## config.mk

```make
export PLATFORM = asap7
export DESIGN_NAME = systolic_seq
export DESIGN_NICKNAME = d
export VERILOG_FILES = /design/src/rtl/systolic_seq.sv
export SDC_FILE = /design/constraint.sdc
export NUM_CORES = 1
export LEC_CHECK = 0
export BUFFER_PORTS_ARGS = -buffer_cell BUFx4_ASAP7_75t_R
export CAP_MARGIN = 20
export CORE_MARGIN = 2
export CORE_UTILIZATION = 55
export CORNER = WC
export CTS_BUF_LIST = BUFx16f_ASAP7_75t_R
export CTS_CLUSTER_DIAMETER = 15
export CTS_CLUSTER_SIZE = 25
export DETAILED_ROUTE_END_ITERATION = 16
export MAX_ROUTING_LAYER = M5
export PLACE_DENSITY = 0.8
export SLEW_MARGIN = 20
export SYNTH_ARGS = -nofsm -noshare
export SYNTH_HDL_FRONTEND = slang
export SYNTH_SLANG_ARGS = --single-unit
```

## constraint.sdc

```tcl
# times in ps, capacitances in fF
create_clock -name clk -period 1515 [get_ports clk]
set_input_delay 303 -clock clk [delete_from_list [all_inputs] [get_ports clk]]
set_output_delay 303 -clock clk [all_outputs]
set_load 1 [all_outputs]
```

## src/rtl/systolic_seq.sv

```systemverilog
// Operand sequencer for an N x N output-stationary systolic MAC array.
// Define SYSTOLIC_SEQ_PERF_EN to add the busy-cycle performance counter.
module systolic_seq #(
   parameter int N     = 4,
   parameter int DW    = 16,
   parameter int K_MAX = 64,
   parameter int KW    = 7
) (
   input  logic          clk,
   input  logic          rst,
   input  logic          start,
   input  logic          abort,
   input  logic [KW-1:0] k_len,
   output logic          busy,
   output logic          done,
   output logic          rd_en,
   output logic [KW-1:0] rd_k,
   input  logic [N*DW-1:0] a_col_data,
   input  logic [N*DW-1:0] b_row_data,
   output logic [N*DW-1:0] west_bus,
   output logic [N*DW-1:0] north_bus,
   output logic          array_ce,
   output logic          array_clr,
   output logic [31:0]   perf_cycles
);

   typedef enum logic [2:0] {
      IDLE,
      CLEAR,
      FEED,
      DRAIN,
      DONE
   } state_t;

   localparam int CW = $clog2(2 * N);
   localparam logic [CW-1:0] DRAIN_LAST = CW'(2 * N - 2);
   localparam logic [KW-1:0] KMAX_V = KW'(K_MAX);

   state_t        state_q, state_d;
   logic [KW-1:0] k_eff_q, k_eff_d;
   logic [KW-1:0] rd_k_q, rd_k_d;
   logic [CW-1:0] dcnt_q, dcnt_d;
   logic          busy_q, busy_d;
   logic          done_q, done_d;
   logic          rd_en_q, rd_en_d;
   logic          ce_q, ce_d;
   logic          clr_q, clr_d;
   logic          valid_q, valid_d;
   logic          flush;

   always_comb begin
      state_d = state_q;
      k_eff_d = k_eff_q;
      flush   = 1'b0;
      unique case (state_q)
         IDLE: begin
            if (start && !abort) begin
               if (k_len == '0) begin
                  state_d = DONE;
               end else begin
                  state_d = CLEAR;
                  k_eff_d = (k_len > KMAX_V) ? KMAX_V : k_len;
               end
            end
         end
         CLEAR: state_d = FEED;
         FEED: begin
            if (rd_k_q == k_eff_q - KW'(1))
               state_d = DRAIN;
         end
         DRAIN: begin
            if (dcnt_q == DRAIN_LAST)
               state_d = DONE;
         end
         DONE:    state_d = IDLE;
         default: state_d = IDLE;
      endcase
      // abort in DONE is a no-op: the pulse is already on the wire
      if (abort && state_q != IDLE && state_q != DONE) begin
         state_d = IDLE;
         flush   = 1'b1;
      end
      if (state_q == CLEAR)
         flush = 1'b1;
      rd_k_d = (state_q == FEED && state_d == FEED) ?
               rd_k_q + KW'(1) : '0;
      dcnt_d = (state_q == DRAIN && state_d == DRAIN) ?
               dcnt_q + CW'(1) : '0;
      busy_d  = (state_d != IDLE);
      done_d  = (state_d == DONE);
      rd_en_d = (state_d == FEED);
      ce_d    = (state_d == FEED) || (state_d == DRAIN);
      clr_d   = (state_d == CLEAR);
      valid_d = flush ? 1'b0 : rd_en_q;
   end

   always_ff @(posedge clk or posedge rst) begin
      if (rst) begin
         state_q <= IDLE;
         k_eff_q <= '0;
         rd_k_q  <= '0;
         dcnt_q  <= '0;
         busy_q  <= 1'b0;
         done_q  <= 1'b0;
         rd_en_q <= 1'b0;
         ce_q    <= 1'b0;
         clr_q   <= 1'b0;
         valid_q <= 1'b0;
      end else begin
         state_q <= state_d;
         k_eff_q <= k_eff_d;
         rd_k_q  <= rd_k_d;
         dcnt_q  <= dcnt_d;
         busy_q  <= busy_d;
         done_q  <= done_d;
         rd_en_q <= rd_en_d;
         ce_q    <= ce_d;
         clr_q   <= clr_d;
         valid_q <= valid_d;
      end
   end

   assign busy      = busy_q;
   assign done      = done_q;
   assign rd_en     = rd_en_q;
   assign rd_k      = rd_k_q;
   assign array_ce  = ce_q;
   assign array_clr = clr_q;

   // Buffer data is masked to zero whenever no read is in flight.
   logic [DW-1:0] a_in [N];
   logic [DW-1:0] b_in [N];

   always_comb begin
      for (int i = 0; i < N; i++) begin
         a_in[i] = valid_q ? a_col_data[i*DW +: DW] : '0;
         b_in[i] = valid_q ? b_row_data[i*DW +: DW] : '0;
      end
   end

   assign west_bus[0 +: DW]  = a_in[0];
   assign north_bus[0 +: DW] = b_in[0];

   for (genvar i = 1; i < N; i++) begin : g_skew
      logic [DW-1:0] w_q [i];
      logic [DW-1:0] w_d [i];
      logic [DW-1:0] n_q [i];
      logic [DW-1:0] n_d [i];

      always_comb begin
         for (int s = 0; s < i; s++) begin
            w_d[s] = w_q[s];
            n_d[s] = n_q[s];
         end
         if (flush) begin
            for (int s = 0; s < i; s++) begin
               w_d[s] = '0;
               n_d[s] = '0;
            end
         end else if (ce_q) begin
            w_d[0] = a_in[i];
            n_d[0] = b_in[i];
            for (int s = 1; s < i; s++) begin
               w_d[s] = w_q[s-1];
               n_d[s] = n_q[s-1];
            end
         end
      end

      always_ff @(posedge clk or posedge rst) begin
         if (rst) begin
            for (int s = 0; s < i; s++) begin
               w_q[s] <= '0;
               n_q[s] <= '0;
            end
         end else begin
            for (int s = 0; s < i; s++) begin
               w_q[s] <= w_d[s];
               n_q[s] <= n_d[s];
            end
         end
      end

      assign west_bus[i*DW +: DW]  = w_q[i-1];
      assign north_bus[i*DW +: DW] = n_q[i-1];
   end

`ifdef SYSTOLIC_SEQ_PERF_EN
   logic [31:0] pcnt_q, pcnt_d;
   logic [31:0] perf_q, perf_d;

   always_comb begin
      pcnt_d = pcnt_q;
      perf_d = perf_q;
      if (state_q == IDLE) begin
         if (state_d != IDLE)
            pcnt_d = 32'd1;
      end else if (state_d != IDLE && pcnt_q != '1) begin
         pcnt_d = pcnt_q + 32'd1;
      end
      if (state_d == DONE)
         perf_d = pcnt_d;
   end

   always_ff @(posedge clk or posedge rst) begin
      if (rst) begin
         pcnt_q <= '0;
         perf_q <= '0;
      end else begin
         pcnt_q <= pcnt_d;
         perf_q <= perf_d;
      end
   end

   assign perf_cycles = perf_q;
`else
   assign perf_cycles = '0;
`endif

endmodule

```

==> flow_metrics.py, run 1 <==
metrics = {
    "yosys": {
        "synth-seq-cells": 216,
        "yosysTopAreaCellShare": 0.5136,
        "synth_area_um2": 159.4,
        "synth_warnings": 1,
        "avgSynthCellArea_um2": 0.1366,
        "netlist_instances": 1167,
        "ys_seq_area_frac": 0.5136,
        "yosys.area.top_type": "DFFASRHQNx1",
        "ys_types": 30,
        "yosys-top-cells-area": "DFFASRHQNx1 51%, BUFx2 16%, AO32x1 7.1%",
    },
    "clocking": {
        "cts.sinks": 216,
        "cts_setup_buffers": 0,
        "cts_resized": 0,
        "hold_buffers": 0,
        "cts_made_buffers": 12,
        "cts_tree": "built",
        "ctsRootBufferMaster": "BUFx16f",
        "worstSkewPairLatency_ps": 92,
        "cts-htree-levels": 1,
        "path_clk_slew_ps": 24,
        "clk_path_buf_depth": 3,
    },
    "global_route": {
        "grt_pass1_vias": 9333,
        "grt_max_degree": 118,
        "grt_use_total": 0.1137,
        "grt_overflow": 0,
        "grt_pass1_wl_um": 5009,
    },
    "final_layout": {
        "design_area_um2": 183.6,
        "layout_commonest_cell": "BUFx4",
        "layout_common_cells": "278 x BUFx4, 216 x DFFASRHQNx1, 216 x TIEHIx1, 184 x INVx1, 103 x NAND2x1",
        "drive_gt1_frac": 0.3448,
        "synthToLayoutAreaGrowth_pct": 15.18,
        "final_util": 0.6470,
        "final-instance-count-excl-fill": 1490,
        "fin_nets": 1505,
        "antenna_cells": 0,
    },
    "critical_path": {
        "cp-start-kind": "input pin",
        "critPathMaxFanout": 1,
        "worstReg2RegEnd": "west_bus[52]$_DFFE_PP0P_",
        "timing.rr.start": "state_q[1]$_DFF_PP0_",
        "ff2ff_path_depth": 7,
        "cp.required_ps": 1212,
        "path_class": "in -> out",
        "rrSetupSlack_ps": 858,
        "crit_path_end_kind": "primary output",
        "arrival_ps": 409,
    },
    "die": {
        "die_h_um": 21.03,
        "die_x_um": 21.03,
        "num_rows": 62,
        "start_util": 0.5617,
        "dieArea_um2": 442.1,
        "coreArea_um2": 283.8,
        "ios": 311,
    },
    "route": {
        "vias": 10111,
        "wl_per_cell_um": 2.240,
        "vias_per_cell": 6.786,
        "drc": 0,
        "drt_first_pass_iters": 4,
        "routed_wl_um": 3337,
        "antenna_left": 0,
        "drt_iter0_drc": 397,
    },
    "placed_design": {
        "dpl_cell_area_um2": 177.1,
        "port_buffers": 278,
        "dp_hpwl_um": 2453,
        "dp.cells": 1468,
        "pre_cts_ws_ps": 792.7,
        "place_congestion": 0.6489,
    },
    "sta": {
        "tns_ps": 0,
        "hold_slack_ps": 92.61,
        "finalHoldViolCount": 0,
        "fin_ws_ps": 803.3,
        "rsz0062_at_grt": "no",
        "period_needed_ps": 711.7,
        "setup_viol": 0,
        "slew_violations": 0,
        "fmax_mhz": 1405,
        "skew_ps": 8.612,
        "relSlewSlack": 0.2286,
        "tightest_slew_ps": 246.9,
        "finalCritPeriodShare": 0.4698,
    },
    "pwr": {
        "power_density_nw_per_um2": 2171,
        "p_leak_nw": 2028,
        "pwr-share-seq": 0.383,
        "switching_share": 0.3140,
        "finalPower_mw": 0.3987,
        "p_comb_frac": 0.391,
        "p_int_mw": 0.2715,
        "power.switching_mw": 0.1252,
        "vdd_drop_max_uv": 1067,
        "clkPwrFrac": 0.226,
    },
    "min_path": {
        "hold_path.class": "reg -> reg",
        "holdPathStages": 2,
        "hold_path_end": "valid_q$_DFF_PP0_",
        "holdCritStartpoint": "rd_en$_DFF_PP0_",
    },
    "run_status": {
        "status": "complete, no violations",
    },
    "job": {
        "drv_cap": 0,
    },
}
-- flip-flops by register name, indices dropped and copies added, names as in the netlist --
register / cells
state_q: 2
dcnt_q: 3
rd_en: 1
array_clr: 1
north_bus: 32
west_bus: 32
busy: 1
g_skew.w_q: 64
g_skew.n_q: 64
valid_q: 1
rd_k: 7
done: 1
k_eff_q: 7
-- synthesized netlist by cell type --
master / instances
AND3x1: 12
OR5x1: 1
OR2x2: 1
DFFASRHQNx1: 216
AO21x1: 7
AO32x1: 97
AOI22x1: 1
INVx1: 187
TIELOx1: 1
AO21x2: 1
OAI21x1: 6
BUFx2: 356
TIEHIx1: 1
OA21x2: 3
NAND2x1: 103
AND5x2: 2
OA211x2: 96
XOR2x2: 3
INVx2: 1
OR4x1: 3
AND2x2: 36
AOI21x1: 3
OR3x1: 8
XNOR2x2: 9
XNOR2x1: 1
NAND3x1: 1
AND4x2: 5
BUFx6f: 1
NAND2x2: 1
AND4x1: 4
-- kinds of logic after synthesis --
group	after synthesis	synth area share
AO/OA/AOI/OAI	214	0.1551
AND/OR/NAND/NOR	177	0.1022
flip-flops	216	0.5136
buffers and inverters	545	0.2154
XOR/XNOR	13	0.01317
other	2	0.0005487
-- critical path, stage by stage --
cell and delay, ps:
BUFx4 34, AND2x2 30, BUFx4 41
-- worst max path at each step --
| stage | startpoint | end | slack [ps] | cells after the start |
|---|---|---|---|---|
| floorplan | rst | array_clr$_DFF_PP0_ | 167 | 1 |
| global route | a_col_data[1] | west_bus[1] | 802 | 3 |
| detailed placement | abort | west_bus[60]$_DFFE_PP0P_ | 793 | 4 |
| global placement | abort | west_bus[60]$_DFFE_PP0P_ | 798 | 4 |
| CTS | a_col_data[1] | west_bus[1] | 803 | 3 |
| finish | b_row_data[5] | north_bus[5] | 803 | 3 |
-- power by group through the flow --
stage | Combinational, mW | Sequential (mW) | Clock (mW)
3_3_place_gp | 0.151 | 0.154 | 0
6_report | 0.156 | 0.153 | 0.0900
2_1_floorplan | 0.153 | 0.154 | 0
5_1_grt | 0.165 | 0.154 | 0.0948
4_1_cts | 0.154 | 0.153 | 0.0909
3_5_place_dp | 0.153 | 0.155 | 0
-- final cells by class --
| cell class | count | area (µm²) |
|---|---|---|
| Fill cell | 1409 | 100.2 |
| Tie cell | 248 | 10.85 |
| Inverter | 188 | 8.325 |
| Tap cell | 124 | 3.616 |
| Sequential cell | 216 | 81.88 |
| Timing Repair Buffer | 296 | 31.32 |
| Clock inverter | 1 | 0.3499 |
| Clock buffer | 13 | 4.170 |
| Multi-Input combinational cell | 404 | 43.13 |
-- per-layer routing --
metal	share of wire	vias to the layer above	track usage	wire length, µm
M1	-	3660	-	-
M2	0.32	5426	0.1817	1063
M3	0.44	797	0.1613	1481
M4	0.15	228	0.05295	508
M5	0.085	0	0.03734	285
M6	0	0	-	0
M7	0	-	-	0
No activity file was read; power rests on OpenSTA's default activity.
==> run 2: changes to the inputs <==
--- a/config.mk
+++ b/config.mk
@@ -5,17 +5,18 @@
 export SDC_FILE = /design/constraint.sdc
 export NUM_CORES = 1
 export LEC_CHECK = 0
+export ABC_AREA = 1
 export BUFFER_PORTS_ARGS = -buffer_cell BUFx4_ASAP7_75t_R
 export CAP_MARGIN = 20
 export CORE_MARGIN = 2
-export CORE_UTILIZATION = 55
+export CORE_UTILIZATION = 49
 export CORNER = WC
 export CTS_BUF_LIST = BUFx16f_ASAP7_75t_R
 export CTS_CLUSTER_DIAMETER = 15
 export CTS_CLUSTER_SIZE = 25
 export DETAILED_ROUTE_END_ITERATION = 16
 export MAX_ROUTING_LAYER = M5
-export PLACE_DENSITY = 0.8
+export PLACE_DENSITY = 0.75
 export SLEW_MARGIN = 20
 export SYNTH_ARGS = -nofsm -noshare
 export SYNTH_HDL_FRONTEND = slang
==> constraint.sdc (replaced) <==
# times in ps, capacitances in fF
create_clock -name clk -period 610 [get_ports clk]
set_input_delay 122 -clock clk [delete_from_list [all_inputs] [get_ports clk]]
set_output_delay 122 -clock clk [all_outputs]
set_load 1 [all_outputs]
==> run 2 against run 1 <==
Net effect:
- final cell count up 11%
- non-clock buffer count is 1 higher
- synthesized cell count is 2.8% lower
- hold slack got worse by 33 ps
- critical path type is now reg -> reg
- flip-flop and latch count unchanged
- highest routed layer unchanged
- combinational power grew 10%
- wire length is 5.9% higher
==> flow_metrics.py, run 2 <==
metrics = {
    "final_layout": {
        "layout_common_cells": "278 x BUFx4, 228 x INVx1, 216 x DFFASRHQNx1, 216 x TIEHIx1, 203 x AND3x1",
        "synthToLayoutAreaGrowth_pct": 25.21,
        "design_area_um2": 191.4,
        "final-instance-count-excl-fill": 1651,
        "fin_nets": 1662,
        "layout_commonest_cell": "BUFx4",
        "top_regs": "g_skew.n_q: 64 flops, g_skew.w_q: 64 flops",
        "final.fill_count": 1653,
        "drive_gt1_frac": 0.2469,
        "antenna_cells": 0,
    },
    "yosys": {
        "netlist_instances": 1134,
        "ys_seq_area_frac": 0.5357,
        "synthArstFlopShare": 1.000,
        "synthTopCellsByCount": "230 x INVx1, 216 x DFFASRHQNx1, 203 x AND3x1",
        "synth_ff_type": "DFFASRHQNx1",
        "avgSynthCellArea_um2": 0.1348,
        "yosysTopAreaCellShare": 0.5357,
        "synth_area_um2": 152.8,
        "synth.most_common_cell": "INVx1",
        "yosys.area.top_type": "DFFASRHQNx1",
        "ys_types": 29,
        "synth_warnings": 1,
        "yosys-top-cells-area": "DFFASRHQNx1 54%, AND3x1 12%, AO21x1 11%",
        "synth-seq-cells": 216,
    },
    "critical_path": {
        "crit_path_end_kind": "flop",
        "path_class": "reg -> reg",
        "cp-start-kind": "flop",
        "cp.required_ps": 668,
        "crit_path_cell_trace": "NAND2x1, AND2x2, INVx1, AND3x1, BUFx6f, BUFx24, BUFx16f, AO21x1",
        "critPathMaxFanout": 55,
        "cpMaxStageDelayCell": "DFFASRHQNx1",
        "cpPeakStageDelay_ps": 120,
        "arrival_ps": 586,
    },
    "clocking": {
        "path_clk_slew_ps": 24,
        "cts-htree-levels": 1,
        "cts.sinks": 216,
        "hold_buffers": 0,
        "cts_made_buffers": 12,
        "worstSkewPairLatency_ps": 92,
        "cts_tree": "built",
        "ctsRootBufferMaster": "BUFx16f",
        "cts_setup_buffers": 0,
        "cts_resized": 0,
        "clk_path_buf_depth": 3,
    },
    "sta": {
        "setup_viol": 0,
        "hold_slack_ps": 59.71,
        "relSlewSlack": 0.3291,
        "rsz0062_at_grt": "no",
        "fin_ws_ps": 81.98,
        "skew_ps": 7.933,
        "tightest_slew_ps": 214.7,
        "finalCritPeriodShare": 0.8656,
        "slew_violations": 0,
        "period_needed_ps": 528.0,
        "finalHoldViolCount": 0,
        "fmax_mhz": 1894,
        "tns_ps": 0,
    },
    "global_route": {
        "grt_pass1_wl_um": 5393,
        "grt_use_total": 0.1134,
        "grt_overflow": 0,
        "grt_max_degree": 116,
        "grt_pass1_vias": 9881,
    },
    "route": {
        "wl_per_cell_um": 2.141,
        "antenna_left": 0,
        "vias_per_cell": 6.455,
        "routed_wl_um": 3534,
        "drt_iter0_drc": 382,
        "drc": 0,
        "drt_first_pass_iters": 4,
        "vias": 10657,
    },
    "pwr": {
        "pwr-share-seq": 0.349,
        "switching_share": 0.3594,
        "power_density_nw_per_um2": 3167,
        "power.switching_mw": 0.2178,
        "p_comb_frac": 0.284,
        "vdd_drop_max_uv": 1902,
        "p_leak_nw": 2338,
        "clkPwrFrac": 0.367,
        "p_int_mw": 0.3860,
    },
    "die": {
        "num_rows": 64,
        "start_util": 0.5024,
        "die_x_um": 21.66,
        "die_h_um": 21.66,
        "coreArea_um2": 304.2,
        "dieArea_um2": 469.2,
        "ios": 311,
    },
    "placed_design": {
        "dp.cells": 1632,
        "dp_hpwl_um": 2606,
        "pre_cts_ws_ps": 91.78,
        "dpl_cell_area_um2": 185.0,
        "port_buffers": 278,
        "place_congestion": 0.6057,
    },
    "min_path": {
        "hold_path.class": "in -> async",
    },
    "run_status": {
        "status": "complete, no violations",
    },
    "job": {
        "drv_cap": 0,
    },
}
## run 2: cell count changes in the layout (fill, tap and decap cells not counted), moves of 13 or more
| cell | before | now |
|---|---|---|
| NOR3x1 | 0 | 13 |
| OA211x2 | 96 | 0 |
| AND3x1 | 12 | 203 |
| AO32x1 | 97 | 0 |
| NAND2x1 | 103 | 16 |
| AO21x1 | 7 | 186 |
| INVx1 | 184 | 228 |
## run 2: power by group through the flow
stage	registers (mW)	clock network [mW]	logic [mW]
after floorplan	0.213	0	0.131
after global placement	0.216	0	0.161
after detailed placement	0.216	0	0.162
after CTS	0.212	0.225	0.162
after global routing	0.212	0.234	0.181
final	0.212	0.222	0.172
## run 2: kinds of logic (layout without fill, tap and decap cells)
kind of cell           after synthesis  in the layout  share of synthesized area
buffers and inverters              401            544                     0.1492
AND/OR/NAND/NOR                    290            290                     0.1754
AO/OA/AOI/OAI                      216            216                     0.1296
flip-flops                         216            216                     0.5357
XOR/XNOR                             9              9                   0.009444
other                                2            248                  0.0005724
## run 2: stage by stage
step	utilization	power [mW]
after floorplan	-	0.3441
after global placement	0.6082	0.3771
after detailed placement	0.6082	0.3783
after CTS	0.6231	0.5993
after global routing	0.6291	0.6275
final	0.6291	0.6061
## run 2: critical path, delay by kind of cell (launching register included)
kind                   cells  cell delay [ps]
AND/OR/NAND/NOR            3              142
buffers and inverters      4              159
flip-flops                 1              120
AO/OA/AOI/OAI              1               41
## run 2: per-layer routing
metal	vias to the layer above	GRT usage	routed length [µm]
M3	721	0.1678	1628
M2	5758	0.1881	1245
M6	0	-	0
M7	-	-	0
M1	3977	-	-
M4	201	0.03823	418
M5	0	0.03478	241
## run 2: final timing paths
path	startpoint	to	slack (ps)	cells after the start
max	state_q[1]$_DFF_PP0_	g_skew[3].n_q[37]$_DFFE_PP0P_	82	8
min	rst	g_skew[1].n_q[14]$_DFFE_PP0P_	60	2
max reg2reg	state_q[1]$_DFF_PP0_	g_skew[3].n_q[37]$_DFFE_PP0P_	82	8
min reg2reg	k_eff_q[3]$_DFFE_PP0P_	k_eff_q[3]$_DFFE_PP0P_	98	1
max in group asynchronous	rst	k_eff_q[2]$_DFFE_PP0P_	346	4
min in group clk	k_len[3]	k_eff_q[3]$_DFFE_PP0P_	69	3
## run 2: final cells by class
class | instances | area, µm² | share of cell area
inverter | 233 | 10.40 | 0.05432
clock buffer | 13 | 4.170 | 0.02179
tap | 128 | 3.732 | 0.01950
timing repair buffer | 297 | 31.93 | 0.1668
tie | 248 | 10.85 | 0.05668
sequential | 216 | 81.88 | 0.4279
multi-input combinational | 515 | 48.07 | 0.2512
clock inverter | 1 | 0.3499 | 0.001828
==> run 3: changes to the inputs <==
--- a/config.mk
+++ b/config.mk
@@ -9,14 +9,14 @@
 export BUFFER_PORTS_ARGS = -buffer_cell BUFx4_ASAP7_75t_R
 export CAP_MARGIN = 20
 export CORE_MARGIN = 2
-export CORE_UTILIZATION = 49
+export CORE_UTILIZATION = 50
 export CORNER = WC
 export CTS_BUF_LIST = BUFx16f_ASAP7_75t_R
 export CTS_CLUSTER_DIAMETER = 15
 export CTS_CLUSTER_SIZE = 25
 export DETAILED_ROUTE_END_ITERATION = 16
 export MAX_ROUTING_LAYER = M5
-export PLACE_DENSITY = 0.75
+export PLACE_DENSITY = 0.74
 export SLEW_MARGIN = 20
 export SYNTH_ARGS = -nofsm -noshare
 export SYNTH_HDL_FRONTEND = slang
==> constraint.sdc (replaced) <==
# times in ps, capacitances in fF
create_clock -name clk -period 560 [get_ports clk]
set_input_delay 112 -clock clk [delete_from_list [all_inputs] [get_ports clk]]
set_output_delay 112 -clock clk [all_outputs]
set_load 1 [all_outputs]
==> run 3 against run 2 <==
Net effect:
- largest power group unchanged
- worst setup slack got worse by 71 ps
- count of clock-buffer cells in the layout unchanged
- final area about the same
- critical path type is now reg -> out
- core utilization increased by 0.84 points
- hold slack got worse by 19 ps
- global-route usage increased by 0.11 points
- power increased by 8.1%
==> flow_metrics.py, run 3 (synthesis gave the netlist of run 2 again) <==
metrics = {
    "critical_path": {
        "crit_path_cell_trace": "BUFx2, INVx4, BUFx5, BUFx4",
        "ff2ff_path_depth": 8,
        "cpPeakStageDelay_ps": 98,
        "crit_path_end_kind": "primary output",
        "cp-start-kind": "flop",
        "critPathMaxFanout": 76,
        "cpMaxStageDelayCell": "DFFASRHQNx1",
        "arrival_ps": 437,
        "worstReg2RegEnd": "rd_k[0]$_DFF_PP0_",
        "timing.rr.start": "k_eff_q[1]$_DFFE_PP0P_",
        "cp.required_ps": 448,
        "rrSetupSlack_ps": 57,
        "path_class": "reg -> out",
    },
    "sta": {
        "skew_ps": 7.358,
        "rsz0062_at_grt": "no",
        "tightest_slew_ps": 230.7,
        "fmax_mhz": 1822,
        "tns_ps": 0,
        "finalCritPeriodShare": 0.9800,
        "slew_violations": 0,
        "setup_viol": 0,
        "finalHoldViolCount": 0,
        "period_needed_ps": 548.8,
        "relSlewSlack": 0.2792,
    },
    "die": {
        "dieArea_um2": 461.5,
        "coreArea_um2": 300.5,
        "die_x_um": 21.48,
        "start_util": 0.5087,
        "die_h_um": 21.48,
        "num_rows": 64,
        "ios": 311,
    },
    "clocking": {
        "cts_tree": "built",
        "hold_buffers": 0,
        "clk_path_buf_depth": 3,
        "ctsRootBufferMaster": "BUFx16f",
        "path_clk_slew_ps": 26,
        "cts_resized": 0,
        "cts-htree-levels": 1,
        "cts.sinks": 216,
        "worstSkewPairLatency_ps": 93,
        "cts_setup_buffers": 0,
        "cts_made_buffers": 12,
    },
    "route": {
        "route.m3.wl_um": 1566,
        "wl_m2_um": 1187,
        "drc": 0,
        "antenna_left": 0,
        "drt_iter0_drc": 301,
        "drt_first_pass_iters": 4,
        "vias": 10564,
        "wl_per_cell_um": 2.100,
        "vias_per_cell": 6.375,
        "wl_m4_um": 491,
        "routed_wl_um": 3479,
    },
    "global_route": {
        "grt_use_total": 0.1145,
        "grt_pass1_vias": 9807,
        "grt_pass1_wl_um": 5282,
        "grt_overflow": 0,
        "grt_max_degree": 120,
    },
    "final_layout": {
        "drive_gt1_frac": 0.2498,
        "fin_nets": 1668,
        "final-instance-count-excl-fill": 1657,
        "antenna_cells": 0,
        "final.fill_count": 1632,
        "synthToLayoutAreaGrowth_pct": 25.34,
        "design_area_um2": 191.6,
        "layout_common_cells": "278 x BUFx4, 228 x INVx1, 216 x DFFASRHQNx1, 216 x TIEHIx1, 203 x AND3x1",
        "top_regs": "g_skew.n_q: 64 flops, g_skew.w_q: 64 flops",
        "layout_commonest_cell": "BUFx4",
    },
    "run_status": {
        "status": "complete, no violations",
    },
    "job": {
        "drv_cap": 0,
    },
    "min_path": {
        "hold_path.class": "in -> async",
    },
    "pwr": {
        "p_int_mw": 0.4167,
        "vdd_drop_max_uv": 1870,
        "p_comb_frac": 0.279,
        "switching_share": 0.3606,
        "power_density_nw_per_um2": 3421,
        "power.switching_mw": 0.2363,
        "clkPwrFrac": 0.370,
        "finalPower_mw": 0.6553,
        "p_leak_nw": 2343,
        "pwr-share-seq": 0.351,
    },
    "placed_design": {
        "port_buffers": 278,
        "dp.cells": 1639,
        "dpl_cell_area_um2": 185.5,
        "place_congestion": 0.5843,
        "dp_hpwl_um": 2550,
    },
}
[run 3: changes by cell type in the layout (fill, tap and decap cells not counted), sizes merged]
cell	change
BUF	+6
[run 3: area by class of cell]
type | instances | area [µm²] | area share
multi-input cells | 515 | 48.07 | 0.2509
clock buffers | 13 | 4.170 | 0.02177
tie cells | 248 | 10.85 | 0.05663
repair buffers | 303 | 32.12 | 0.1677
flip-flops and latches | 216 | 81.88 | 0.4274
clock inverters | 1 | 0.3499 | 0.001827
inverters | 233 | 10.40 | 0.05427
well taps | 128 | 3.732 | 0.01948
[run 3: power groups by stage]
| stage | sequential [mW] | combinational [mW] | clock (mW) |
|---|---|---|---|
| after floorplan | 0.232 | 0.142 | 0 |
| after global placement | 0.235 | 0.178 | 0 |
| after detailed placement | 0.235 | 0.179 | 0 |
| after CTS | 0.230 | 0.179 | 0.245 |
| after global routing | 0.231 | 0.194 | 0.255 |
| final | 0.230 | 0.183 | 0.243 |
[run 3: worst max-delay path by stage]
stage	endpoint	startpoint	slack, ps	cells past startpoint
2_1_floorplan	array_clr$_DFF_PP0_	rst	118	1
3_3_place_gp	rd_k[0]$_DFF_PP0_	k_eff_q[1]$_DFFE_PP0P_	70	8
3_5_place_dp	rd_k[0]$_DFF_PP0_	k_eff_q[1]$_DFFE_PP0P_	61	8
4_1_cts	array_ce	state_q[1]$_DFF_PP0_	11	4
5_1_grt	array_ce	state_q[1]$_DFF_PP0_	0.8	4
6_report	array_ce	state_q[1]$_DFF_PP0_	11	4
[run 3: routing by layer]
layer | vias to the layer above | GRT usage | part of all wire
M1 | 3989 | - | -
M2 | 5725 | 0.1887 | 0.34
M3 | 666 | 0.1655 | 0.45
M4 | 184 | 0.04737 | 0.14
M5 | 0 | 0.03340 | 0.067
M6 | 0 | - | 0
M7 | - | - | 0
[run 3: worst max-delay path: cells and delay by family, from the launching register on]
| family | cells | cell delay (ps) |
|---|---|---|
| buf+inv | 4 | 220 |
| flops | 1 | 98 |
[run 3: stage by stage]
| step | hold slack [ps] | utilization | setup WS [ps] |
|---|---|---|---|
| finish | 40.89 | 0.6376 | 11.20 |
| global route | 41.44 | 0.6376 | 0.7803 |
| CTS | 55.86 | 0.6325 | 10.51 |
| detailed placement | 98.36 | 0.6175 | 60.60 |
| global placement | 97.36 | 0.6175 | 69.50 |
| floorplan | 92.34 | - | 117.7 |
